===== config.mk =====
export PLATFORM = asap7
export DESIGN_NAME = bcd_div_judge_flat
export DESIGN_NICKNAME = d
export VERILOG_FILES = /design/src/rtl/bcd_div_judge_pkg.sv /design/src/rtl/bcd_div_judge_if.sv /design/src/rtl/bcd_div_judge_mod_step.sv /design/src/rtl/bcd_div_judge.sv /design/src/flat_wrapper.sv
export SDC_FILE = /design/constraint.sdc
export NUM_CORES = 1
export LEC_CHECK = 0
export BUFFER_PORTS_ARGS = -buffer_cell BUFx4_ASAP7_75t_R
export CAP_MARGIN = 5
export CORE_MARGIN = 3
export CORE_UTILIZATION = 55
export CORNER = BC
export DETAILED_ROUTE_END_ITERATION = 8
export GPL_TIMING_DRIVEN = 0
export PLACE_DENSITY = 0.86
export SLEW_MARGIN = 30
export SYNTH_ARGS = -nofsm -noshare
export SYNTH_HDL_FRONTEND = slang
export SYNTH_SLANG_ARGS = --single-unit

===== constraint.sdc =====
# times in ps, capacitances in fF
create_clock -name clk -period 400 [get_ports clk]
set_input_delay 20 -clock clk [delete_from_list [all_inputs] [get_ports clk]]
set_output_delay 20 -clock clk [all_outputs]
set_load 5 [all_outputs]

===== src/rtl/bcd_div_judge_pkg.sv =====
// Shared types and constants for the BCD divisibility-game judge.
package bcd_game_pkg;

    typedef enum logic [2:0] {
        ST_IDLE,
        ST_EVAL,
        ST_PLAY,
        ST_SCORE,
        ST_REPORT
    } state_t;

    localparam int unsigned MAX_TESTS = 6;

    // Entry i is the divisor checked by test bit i.
    localparam logic [MAX_TESTS-1:0][3:0] DIV = {4'd9, 4'd5, 4'd11, 4'd7, 4'd3, 4'd2};

    function automatic logic [2:0] popcount(input logic [MAX_TESTS-1:0] v);
        logic [2:0] n;
        n = '0;
        for (int unsigned i = 0; i < MAX_TESTS; i++) begin
            n = n + {2'b00, v[i]};
        end
        return n;
    endfunction

endpackage


===== src/rtl/bcd_div_judge_if.sv =====
// Game-side bus of the divisibility judge: operand, player controls and score outputs.
interface bcd_div_judge_if #(
    parameter int unsigned NUM_DIGITS = 4,
    parameter int unsigned NUM_TESTS  = 4,
    parameter int unsigned SCORE_W    = 7
);

    logic [4*NUM_DIGITS-1:0] Digits_In;
    logic                    Game_Start;
    logic                    Load_Input;
    logic                    Timeout;
    logic [NUM_TESTS-1:0]    Player_Input;
    logic                    Partial_Mode;
    logic [SCORE_W-1:0]      Score;
    logic [SCORE_W-1:0]      Rounds;
    logic [NUM_TESTS-1:0]    LEDs;
    logic                    Score_Req;
    logic                    Busy;
    logic                    Bcd_Err;

    modport master (
        output Digits_In, Game_Start, Load_Input, Timeout, Player_Input, Partial_Mode,
        input  Score, Rounds, LEDs, Score_Req, Busy, Bcd_Err
    );

    modport slave (
        input  Digits_In, Game_Start, Load_Input, Timeout, Player_Input, Partial_Mode,
        output Score, Rounds, LEDs, Score_Req, Busy, Bcd_Err
    );

endinterface


===== src/rtl/bcd_div_judge_mod_step.sv =====
// One Horner residue stepper: r <= (r*10 + d) mod DIVISOR, one digit per enabled cycle.
module bcd_mod_step #(
    parameter logic [3:0] DIVISOR = 4'd2
) (
    input  logic       clk,
    input  logic       reset,
    input  logic       clr_i,
    input  logic       en_i,
    input  logic [3:0] digit_i,
    output logic [3:0] nxt_o
);

    logic [3:0] res_q, res_d;
    logic [6:0] acc;
    logic [6:0] rem;

    // nxt_o is the post-step residue so the caller can judge on the final digit's edge.
    always_comb begin
        acc   = {3'b000, res_q} * 7'd10 + {3'b000, digit_i};
        rem   = acc % {3'b000, DIVISOR};
        nxt_o = rem[3:0];
        res_d = res_q;
        if (clr_i) begin
            res_d = '0;
        end else if (en_i) begin
            res_d = nxt_o;
        end
    end

    always_ff @(posedge clk or negedge reset) begin
        if (!reset) begin
            res_q <= '0;
        end else begin
            res_q <= res_d;
        end
    end

endmodule


===== src/rtl/bcd_div_judge.sv =====
// Divisibility-game judge: snapshots a BCD operand, evaluates divisor tests serially and scores guesses.
module bcd_div_judge
    import bcd_game_pkg::*;
#(
    parameter int unsigned NUM_DIGITS = 4,
    parameter int unsigned NUM_TESTS  = 4,
    parameter int unsigned SCORE_W    = 7
) (
    input logic            clk,
    input logic            reset,
    bcd_div_judge_if.slave bus
);

    localparam int unsigned     OP_W     = 4 * NUM_DIGITS;
    localparam int unsigned     IDX_W    = $clog2(NUM_DIGITS);
    localparam logic [IDX_W-1:0] LAST_IDX = IDX_W'(NUM_DIGITS - 1);

    state_t               state_q, state_d;
    logic [OP_W-1:0]      shift_q, shift_d;
    logic [IDX_W-1:0]     idx_q, idx_d;
    logic [SCORE_W-1:0]   score_q, score_d;
    logic [SCORE_W-1:0]   rounds_q, rounds_d;
    logic [NUM_TESTS-1:0] leds_q, leds_d;
    logic [NUM_TESTS-1:0] result_q, result_d;
    logic [NUM_TESTS-1:0] guess_q, guess_d;
    logic                 bcd_err_q, bcd_err_d;
    logic                 req_q, req_d;
    logic                 busy_q, busy_d;

    logic                 capture;
    logic                 step_en;
    logic [3:0]           digit;
    logic [3:0]           nxt [NUM_TESTS];
    logic [NUM_TESTS-1:0] hit;
    logic                 bad_digit;
    logic [MAX_TESTS-1:0] agree;
    logic [2:0]           inc;
    logic [SCORE_W:0]     sum;

    assign digit = shift_q[OP_W-1 -: 4];

    for (genvar g = 0; g < NUM_TESTS; g++) begin : g_step
        bcd_mod_step #(.DIVISOR(DIV[g])) u_step (
            .clk     (clk),
            .reset   (reset),
            .clr_i   (capture),
            .en_i    (step_en),
            .digit_i (digit),
            .nxt_o   (nxt[g])
        );
    end

    always_comb begin
        hit = '0;
        for (int unsigned i = 0; i < NUM_TESTS; i++) begin
            hit[i] = (nxt[i] == 4'd0);
        end
        bad_digit = 1'b0;
        for (int unsigned i = 0; i < NUM_DIGITS; i++) begin
            if (bus.Digits_In[4*i +: 4] > 4'd9) begin
                bad_digit = 1'b1;
            end
        end
        agree                 = '0;
        agree[NUM_TESTS-1:0]  = ~(guess_q ^ result_q);
        inc = bus.Partial_Mode ? popcount(agree) : {2'b00, (guess_q == result_q)};
        // One spare bit catches the carry before saturating.
        sum = {1'b0, score_q} + (SCORE_W + 1)'(inc);
    end

    always_comb begin
        state_d   = state_q;
        shift_d   = shift_q;
        idx_d     = idx_q;
        score_d   = score_q;
        rounds_d  = rounds_q;
        leds_d    = leds_q;
        result_d  = result_q;
        guess_d   = guess_q;
        bcd_err_d = bcd_err_q;
        capture   = 1'b0;
        step_en   = 1'b0;

        case (state_q)
            ST_IDLE: begin
                score_d  = '0;
                rounds_d = '0;
                leds_d   = '0;
                result_d = '0;
                if (bus.Game_Start) begin
                    capture = 1'b1;
                    state_d = ST_EVAL;
                end
            end
            ST_EVAL: begin
                step_en = 1'b1;
                shift_d = shift_q << 4;
                idx_d   = idx_q + IDX_W'(1);
                if (!bus.Timeout) begin
                    state_d = ST_REPORT;
                end else if (idx_q == LAST_IDX) begin
                    result_d = bcd_err_q ? '0 : hit;
                    state_d  = ST_PLAY;
                end
            end
            ST_PLAY: begin
                if (bus.Load_Input) begin
                    guess_d = bus.Player_Input;
                    state_d = ST_SCORE;
                end else if (!bus.Timeout) begin
                    state_d = ST_REPORT;
                end
            end
            ST_SCORE: begin
                leds_d = result_q;
                if (rounds_q != '1) begin
                    rounds_d = rounds_q + SCORE_W'(1);
                end
                score_d = sum[SCORE_W] ? '1 : sum[SCORE_W-1:0];
                if (!bus.Timeout) begin
                    state_d = ST_REPORT;
                end else begin
                    capture = 1'b1;
                    state_d = ST_EVAL;
                end
            end
            ST_REPORT: begin
                if (bus.Load_Input) begin
                    score_d  = '0;
                    rounds_d = '0;
                    leds_d   = '0;
                    result_d = '0;
                    state_d  = ST_IDLE;
                end
            end
            default: state_d = ST_IDLE;
        endcase

        if (capture) begin
            shift_d   = bus.Digits_In;
            idx_d     = '0;
            bcd_err_d = bad_digit;
        end

        busy_d = (state_d == ST_EVAL);
        req_d  = (state_d == ST_REPORT) && (state_q != ST_REPORT);
    end

    always_ff @(posedge clk or negedge reset) begin
        if (!reset) begin
            state_q   <= ST_IDLE;
            shift_q   <= '0;
            idx_q     <= '0;
            score_q   <= '0;
            rounds_q  <= '0;
            leds_q    <= '0;
            result_q  <= '0;
            guess_q   <= '0;
            bcd_err_q <= 1'b0;
            req_q     <= 1'b0;
            busy_q    <= 1'b0;
        end else begin
            state_q   <= state_d;
            shift_q   <= shift_d;
            idx_q     <= idx_d;
            score_q   <= score_d;
            rounds_q  <= rounds_d;
            leds_q    <= leds_d;
            result_q  <= result_d;
            guess_q   <= guess_d;
            bcd_err_q <= bcd_err_d;
            req_q     <= req_d;
            busy_q    <= busy_d;
        end
    end

    assign bus.Score     = score_q;
    assign bus.Rounds    = rounds_q;
    assign bus.LEDs      = leds_q;
    assign bus.Score_Req = req_q;
    assign bus.Busy      = busy_q;
    assign bus.Bcd_Err   = bcd_err_q;

endmodule


===== src/flat_wrapper.sv =====
// flat-port wrapper written by rule: the top's interface ports become plain ports
module bcd_div_judge_flat import bcd_game_pkg::*;
#(
    parameter int unsigned NUM_DIGITS = 4,
    parameter int unsigned NUM_TESTS  = 4,
    parameter int unsigned SCORE_W    = 7
)
  (clk, reset, bus_Digits_In, bus_Game_Start, bus_Load_Input, bus_Timeout, bus_Player_Input, bus_Partial_Mode, bus_Score, bus_Rounds, bus_LEDs, bus_Score_Req, bus_Busy, bus_Bcd_Err);
  bcd_div_judge_if #(.NUM_DIGITS(NUM_DIGITS), .NUM_TESTS(NUM_TESTS), .SCORE_W(SCORE_W)) bus_i ();
  input logic clk;
  input logic reset;
  input wire logic [$bits(bus_i.Digits_In)-1:0] bus_Digits_In;
  input wire logic [$bits(bus_i.Game_Start)-1:0] bus_Game_Start;
  input wire logic [$bits(bus_i.Load_Input)-1:0] bus_Load_Input;
  input wire logic [$bits(bus_i.Timeout)-1:0] bus_Timeout;
  input wire logic [$bits(bus_i.Player_Input)-1:0] bus_Player_Input;
  input wire logic [$bits(bus_i.Partial_Mode)-1:0] bus_Partial_Mode;
  output wire logic [$bits(bus_i.Score)-1:0] bus_Score;
  output wire logic [$bits(bus_i.Rounds)-1:0] bus_Rounds;
  output wire logic [$bits(bus_i.LEDs)-1:0] bus_LEDs;
  output wire logic [$bits(bus_i.Score_Req)-1:0] bus_Score_Req;
  output wire logic [$bits(bus_i.Busy)-1:0] bus_Busy;
  output wire logic [$bits(bus_i.Bcd_Err)-1:0] bus_Bcd_Err;
  assign bus_i.Digits_In = bus_Digits_In;
  assign bus_i.Game_Start = bus_Game_Start;
  assign bus_i.Load_Input = bus_Load_Input;
  assign bus_i.Timeout = bus_Timeout;
  assign bus_i.Player_Input = bus_Player_Input;
  assign bus_i.Partial_Mode = bus_Partial_Mode;
  assign bus_Score = bus_i.Score;
  assign bus_Rounds = bus_i.Rounds;
  assign bus_LEDs = bus_i.LEDs;
  assign bus_Score_Req = bus_i.Score_Req;
  assign bus_Busy = bus_i.Busy;
  assign bus_Bcd_Err = bus_i.Bcd_Err;
  bcd_div_judge #(.NUM_DIGITS(NUM_DIGITS), .NUM_TESTS(NUM_TESTS), .SCORE_W(SCORE_W)) u_core (.clk(clk), .reset(reset), .bus(bus_i));
endmodule

==> results.sh, run 1 <==
export IMPL_rsz0062_at_grt="yes"
export IMPL_timing_rr_start="u_core.shift_q[13]$_DFFE_PN0P_"
export IMPL_diodes=0
export IMPL_syn_inst=564
export IMPL_setup_worst_path_start_class="register"
export IMPL_status="finished, violations left"
export IMPL_synthesis_area_um2=71.0
export IMPL_final_nets=753
export IMPL_areaGrowthSynthToFinish_pct=21.1
export IMPL_maxCapViolations=0
export IMPL_hold_viol_final=0
export IMPL_period_share=1.01
export IMPL_hold_path_startpoint="bus_Digits_In[8]"
export IMPL_violations="negative setup slack"
export IMPL_max_freq_ghz=2.47
export IMPL_seq_area_frac_synth=0.315
export IMPL_synth_comb_area_leader="compound AO/OA/AOI/OAI gates"
export IMPL_die_h_um=17.4
export IMPL_clkSinkCount=59
export IMPL_fill_cells=593
export IMPL_finalMaxSlewViolations=0
export IMPL_syn_avg_cell_area_um2=0.126
export IMPL_setup_worst_path_end_class="register"
export IMPL_vias=5727
export IMPL_wirelength_um=1530
export IMPL_grt_total_usage=0.0599
export IMPL_finalCriticalPeriod_ps=405
export IMPL_worstMarginPinSlew_ps=106
export IMPL_dieWidth_um=17.4
export IMPL_start_util=0.568
export IMPL_grt_max_degree=60
export IMPL_crit_type="register to register"
export IMPL_worstPathRequired_ps=432
export IMPL_routed_via_density=7.11
export IMPL_gp_congestion=0.601
export IMPL_drive_gt1_frac=0.347
export IMPL_ys_warn_count=1
export IMPL_synth_top_area_share=0.315
export IMPL_ant_nets=0
export IMPL_insertion_delay_ps=47
export IMPL_synth_xor_area_frac=0.0633
export IMPL_synth_simple_area_share=0.226
export IMPL_slew_headroom=0.669
export IMPL_cts_buffer_depth=2
export IMPL_setup_viol=2
export IMPL_ys_ff_latch=59
export IMPL_hpwlAfterDp_um=1150
export IMPL_die_area_um2=301
export IMPL_synth_area_leader_cell="DFFASRHQNx1"
export IMPL_coreArea_um2=125
export IMPL_pre_cts_ws_ps=-23.4
export IMPL_overflow=0
export IMPL_drt_pass1_iter_count=4
export IMPL_hp_class="input pin to register"
export IMPL_crit_start="u_core.shift_q[13]$_DFFE_PN0P_"
export IMPL_clkTransAtPathRegs_ps=16
export IMPL_skew_ps=2.74
export IMPL_synth_compound_area_frac=0.276
export IMPL_routedWlPerCell_um=1.90
export IMPL_cp_arrival_ps=437
export IMPL_regArea_um2=22.4
export IMPL_worst_path_max_fanout=7
export IMPL_grt_pass1_vias=5262
export IMPL_grt_pass1_wl_um=2490
export IMPL_port_buffers=46
export IMPL_ys_top_cells_by_area="DFFASRHQNx1 (32%), AO21x1 (6.8%), OR3x1 (5.1%), INVx1 (4.9%), XNOR2x2 (4.1%)"
export IMPL_route_detailed_drc=0
export IMPL_synth_fa_ha_area_frac=0.0277
export IMPL_io_pins=47
export IMPL_fin_ws_ps=-4.81
export IMPL_multi_input_area_um2=42.2
export IMPL_cts_buffers_inserted=9
export IMPL_drt_initial_drc_count=184
export IMPL_rows=41
export IMPL_root_buffer="BUFx4"
export IMPL_synth_distinct_cells=40
export IMPL_h_tree_depth=3
export IMPL_cts_tree="done"
-- stage by stage --
step | setup TNS, ps | instance area (µm²) | std cells | hold WS, ps | utilization
floorplan | -3.37 | 73.7 | 622 | 3.10 | -
global placement | -57.1 | 80.8 | 750 | 39.1 | 0.647
detailed placement | -73.5 | 80.8 | 750 | 38.6 | 0.647
CTS | -1.44 | 84.9 | 795 | 2.11 | 0.680
global route | -58.1 | 86.0 | 805 | 0.627 | 0.688
finish | -7.24 | 86.0 | 805 | 2.48 | 0.688
-- logic make-up after synthesis --
logic type / count (synthesis)
other cells: 1
compound gates: 171
flops: 59
simple gates: 178
buf+inv: 117
fa+ha+maj: 10
xor+xnor: 28
-- final cells by class --
| class | count | share of cell area |
|---|---|---|
| multi-input cells | 387 | 0.491 |
| flip-flops and latches | 59 | 0.260 |
| plain buffers | 35 | 0.0354 |
| clock buffers | 11 | 0.0148 |
| tie cells | 59 | 0.0300 |
| clock inverters | 5 | 0.00509 |
| repair buffers | 86 | 0.0935 |
| inverters | 81 | 0.0421 |
| well taps | 82 | 0.0278 |
-- state kept, by name (all words and copies together) (netlist names) --
signal and cells:
u_core.g_step.u_step.res_q 9, u_core.bus.Score_Req 1, u_core.guess_q 4, u_core.bus.Score 7, u_core.state_q 3, u_core.bus.LEDs 4, u_core.idx_q 2, u_core.bus.Rounds 7
u_core.result_q 4, u_core.bus.Bcd_Err 1, u_core.bus.Busy 1, u_core.shift_q 16
-- cells in the mapped netlist, drive strengths merged --
library cell   n
AO221          9
AO211          1
FA             9
AOI211         4
OAI22         12
OR3           41
NAND2         32
OAI21         22
AND5           1
AOI22          4
AOI21          3
AND2          15
NOR2          28
OR2           15
OA211         10
TIEHI          1
AND4          11
OR4            8
DFFASRHQN     59
AO32           6
MAJ            1
AO22          14
AND3          23
BUF           36
XNOR2         18
XOR2          10
OA22           2
OA21          27
NAND3          1
INV           81
AO31           2
AO21          55
OR5            3
-- layout by cell type (no fill, tap or decap), drive strengths merged, types with 22 or more instances in the layout --
| cell | n |
|---|---|
| BUF | 132 |
| INV | 86 |
| DFFASRHQN | 59 |
| TIEHI | 59 |
| AO21 | 55 |
| OR3 | 41 |
| NAND2 | 32 |
| NOR2 | 28 |
| OA21 | 27 |
| AND3 | 23 |
| OAI21 | 22 |
-- worst max-delay path: stages (launching register included) --
cell	delay (ps)
DFFASRHQNx1	43
BUFx6f	17
NOR2x2	8
FAx1	15
INVx1	14
FAx1	43
BUFx3	25
OR3x1	19
AND5x1	16
INVx2	9
AND4x2	31
OR3x2	20
AO22x2	19
AO211x2	22
AND4x2	27
OA21x2	21
XNOR2x2	26
OAI21x1	9
-- what timing repair did --
| item | CTS | global route |
|---|---|---|
| pin swaps | 12 | 10 |
| hold buffers | 15 | 0 |
| resized for setup | 9 | 7 |
| gates cloned | 1 | 0 |
| hold endpoints to repair | 74 | 0 |
| setup endpoints to repair | 4 | 6 |
| setup buffers | 14 | 11 |
-- final timing paths --
check	slack (ps)	end	depth (start not counted)
worst min-delay path	2	u_core.shift_q[8]$_DFFE_PN0P_	3
min in group asynchronous	3	u_core.idx_q[0]$_DFFE_PN0P_	2
max in group asynchronous	370	u_core.bus.Rounds[1]$_DFFE_PN0P_	2
worst max-delay path	-5	u_core.g_step[3].u_step.res_q[0]$_DFFE_PN0P_	17
worst max register to register	-5	u_core.g_step[3].u_step.res_q[0]$_DFFE_PN0P_	17
worst min register to register	40	u_core.bus.LEDs[2]$_DFFE_PN0P_	1
-- per-layer routing --
layer	global-route usage	wire, µm
M7	0	0
M5	0.0137	44
M6	0	0
M3	0.124	783
M4	0.0235	202
M2	0.129	502
Power of run 1 is not shown: default switching activity piles up to over one toggle a cycle in this logic, so the estimate is an artifact.
==> inputs of run 2 (changes only) <==
- CORE_MARGIN: 3 -> 1.5
==> run 2 against run 1 <==
  * The run still ends with negative setup slack unresolved
  * Core utilization up 0.33 points
  * Critical path depth up 1
  * Flip-flop and latch count unchanged
  * First-iteration DRC count down 4.9%
  * Global-route usage up 2.5 points
==> results.sh, run 2 (same netlist as run 1, synthesis figures left out) <==
export IMPL_status="finished, violations left"
export IMPL_violations="negative setup slack"
export IMPL_overflow=0
export IMPL_areaGrowthSynthToFinish_pct=22.3
export IMPL_fill_cells=601
export IMPL_skew_ps=3.40
export IMPL_dieWidth_um=14.4
export IMPL_gp_congestion=0.608
export IMPL_multi_input_area_um2=42.2
export IMPL_reg2reg_slack_ps=-2
export IMPL_worstPathRequired_ps=431
export IMPL_diodes=0
export IMPL_mostFrequentLayoutCell="INVx1"
export IMPL_root_buffer="BUFx4"
export IMPL_wirelength_um=1490
export IMPL_final_nets=762
export IMPL_cp_slowest_cell="DFFASRHQNx1"
export IMPL_hold_viol_final=0
export IMPL_cp_arrival_ps=433
export IMPL_grt_total_usage=0.0852
export IMPL_clkTransAtPathRegs_ps=16
export IMPL_gr_usage_m3=0.181
export IMPL_regToRegEndpoint="u_core.result_q[3]$_DFFE_PN0P_"
export IMPL_crit_start="u_core.g_step[3].u_step.res_q[0]$_DFFE_PN0P_"
export IMPL_hp_class="input pin to register"
export IMPL_fin_util=0.691
export IMPL_grt_use_m2=0.190
export IMPL_cp_slowest_stage_delay_ps=44
export IMPL_vias=5794
export IMPL_mostFrequentLayoutCells="INVx1 (76), DFFASRHQNx1 (59), TIEHIx1 (59), BUFx4 (55), AO21x1 (53)"
export IMPL_insertion_delay_ps=46
export IMPL_drt_pass1_iter_count=4
export IMPL_grt_max_degree=60
export IMPL_ant_nets=0
export IMPL_cts_buffer_depth=2
export IMPL_clkSinkCount=59
export IMPL_grt_pass1_wl_um=2390
export IMPL_start_util=0.566
export IMPL_route_detailed_drc=0
export IMPL_setup_viol=1
export IMPL_die_h_um=14.4
export IMPL_crit_type="register to register"
export IMPL_max_freq_ghz=2.49
export IMPL_finalCriticalPeriod_ps=402
export IMPL_rsz0062_at_grt="yes"
export IMPL_die_area_um2=206
export IMPL_coreArea_um2=126
export IMPL_maxCapViolations=0
export IMPL_worst_path_max_fanout=8
export IMPL_timing_rr_start="u_core.g_step[3].u_step.res_q[0]$_DFFE_PN0P_"
export IMPL_routedWlPerCell_um=1.83
export IMPL_h_tree_depth=3
export IMPL_top_regs="u_core.shift_q (16), u_core.g_step.u_step.res_q (9)"
export IMPL_period_share=1.00
export IMPL_setup_worst_path_end_class="register"
export IMPL_path_cells="BUFx6f, NOR2x2, FAx1, INVx1, FAx1, BUFx3, OR2x2, OR4x1, AO31x2, OA211x2, BUFx6f, NAND2x1, AND4x1, AO21x1, AOI22x1, AO21x1, XNOR2x2, AO32x2"
export IMPL_largest_reg_flops=16
export IMPL_use_m4=0.0218
export IMPL_worstSetupPathDepth=18
export IMPL_slew_headroom=0.616
export IMPL_hpwlAfterDp_um=1090
export IMPL_finalMaxSlewViolations=0
export IMPL_top_register="u_core.shift_q"
export IMPL_port_buffers=46
export IMPL_regArea_um2=22.4
export IMPL_cts_tree="done"
export IMPL_fin_ws_ps=-1.60
export IMPL_grt_busiest_layer="M2"
export IMPL_drt_initial_drc_count=175
export IMPL_grt_pass1_vias=5274
export IMPL_drive_gt1_frac=0.356
export IMPL_crit_end="u_core.result_q[3]$_DFFE_PN0P_"
export IMPL_r2r_cells=18
export IMPL_worst_path_buf_inv=4
export IMPL_routed_via_density=7.13
export IMPL_worstMarginPinSlew_ps=123
export IMPL_cts_buffers_inserted=9
export IMPL_setup_worst_path_start_class="register"
export IMPL_cpLargestDelayFamily="compound AO/OA/AOI/OAI gates"
export IMPL_rows=41
export IMPL_io_pins=47
-- run 2: changes by cell type in the layout (fill, tap and decap cells not counted), sizes merged --
cell  previous run  this run
BUF            132       142
INV             86        84
-- run 2: how the worst min path moves through the flow --
stage | slack [ps] | startpoint | cells after the start | end
6_report | 3 | bus_Digits_In[8] | 3 | u_core.shift_q[8]$_DFFE_PN0P_
5_1_grt | 0.1 | bus_Digits_In[8] | 3 | u_core.shift_q[8]$_DFFE_PN0P_
4_1_cts | 2 | bus_Digits_In[8] | 3 | u_core.shift_q[8]$_DFFE_PN0P_
3_5_place_dp | 39 | u_core.bus.LEDs[0]$_DFFE_PN0P_ | 1 | u_core.bus.LEDs[0]$_DFFE_PN0P_
3_3_place_gp | 39 | u_core.bus.LEDs[1]$_DFFE_PN0P_ | 1 | u_core.bus.LEDs[1]$_DFFE_PN0P_
2_1_floorplan | 3 | reset | 0 | u_core.bus.Bcd_Err$_DFFE_PN0P_
-- run 2: worst reg2reg max path: stages (launching register included) --
cell and delay [ps]:
DFFASRHQNx1 44, BUFx6f 18, NOR2x2 9, FAx1 13, INVx1 14, FAx1 16
BUFx3 23, OR2x2 23, OR4x1 29, AO31x2 19, OA211x2 30, BUFx6f 16
NAND2x1 8, AND4x1 27, AO21x1 16, AOI22x1 19, AO21x1 22, XNOR2x2 21
AO32x2 20
-- run 2: metal layers --
layer	wire length (µm)	vias to the layer above
M6	0	0
M2	508	3134
M3	780	415
M7	0	-
M4	164	54
M5	35	0
M1	-	2191
-- run 2: timing repair --
| action | 4_1_cts | 5_1_grt |
|---|---|---|
| pin swaps | 13 | 11 |
| endpoints found under the hold margin | 74 | 2 |
| setup buffers | 16 | 17 |
| hold buffers | 15 | 1 |
| endpoints found under the setup margin | 4 | 4 |
| resized for setup | 8 | 8 |
-- run 2: through the flow --
stage	area [µm²]	cells	setup WS, ps	hold slack [ps]	setup TNS, ps
floorplan	73.7	622	-3.29	3.10	-3.37
global placement	80.8	750	-19.6	39.1	-56.4
detailed placement	80.8	750	-24.4	38.6	-80.0
CTS	85.0	795	0.669	2.04	0
global route	86.8	813	-11.8	0.100	-24.7
finish	86.8	813	-1.60	2.92	-1.60
-- run 2: final cells by class --
class,count,share of cell area
tie,59,0.0297
clock buffer,12,0.0166
timing repair buffer,95,0.102
multi-input combinational,387,0.486
inverter,81,0.0417
sequential,59,0.258
buffer,35,0.0354
tap,82,0.0275
clock inverter,3,0.00302
Power of run 2 is left out for the same reason.
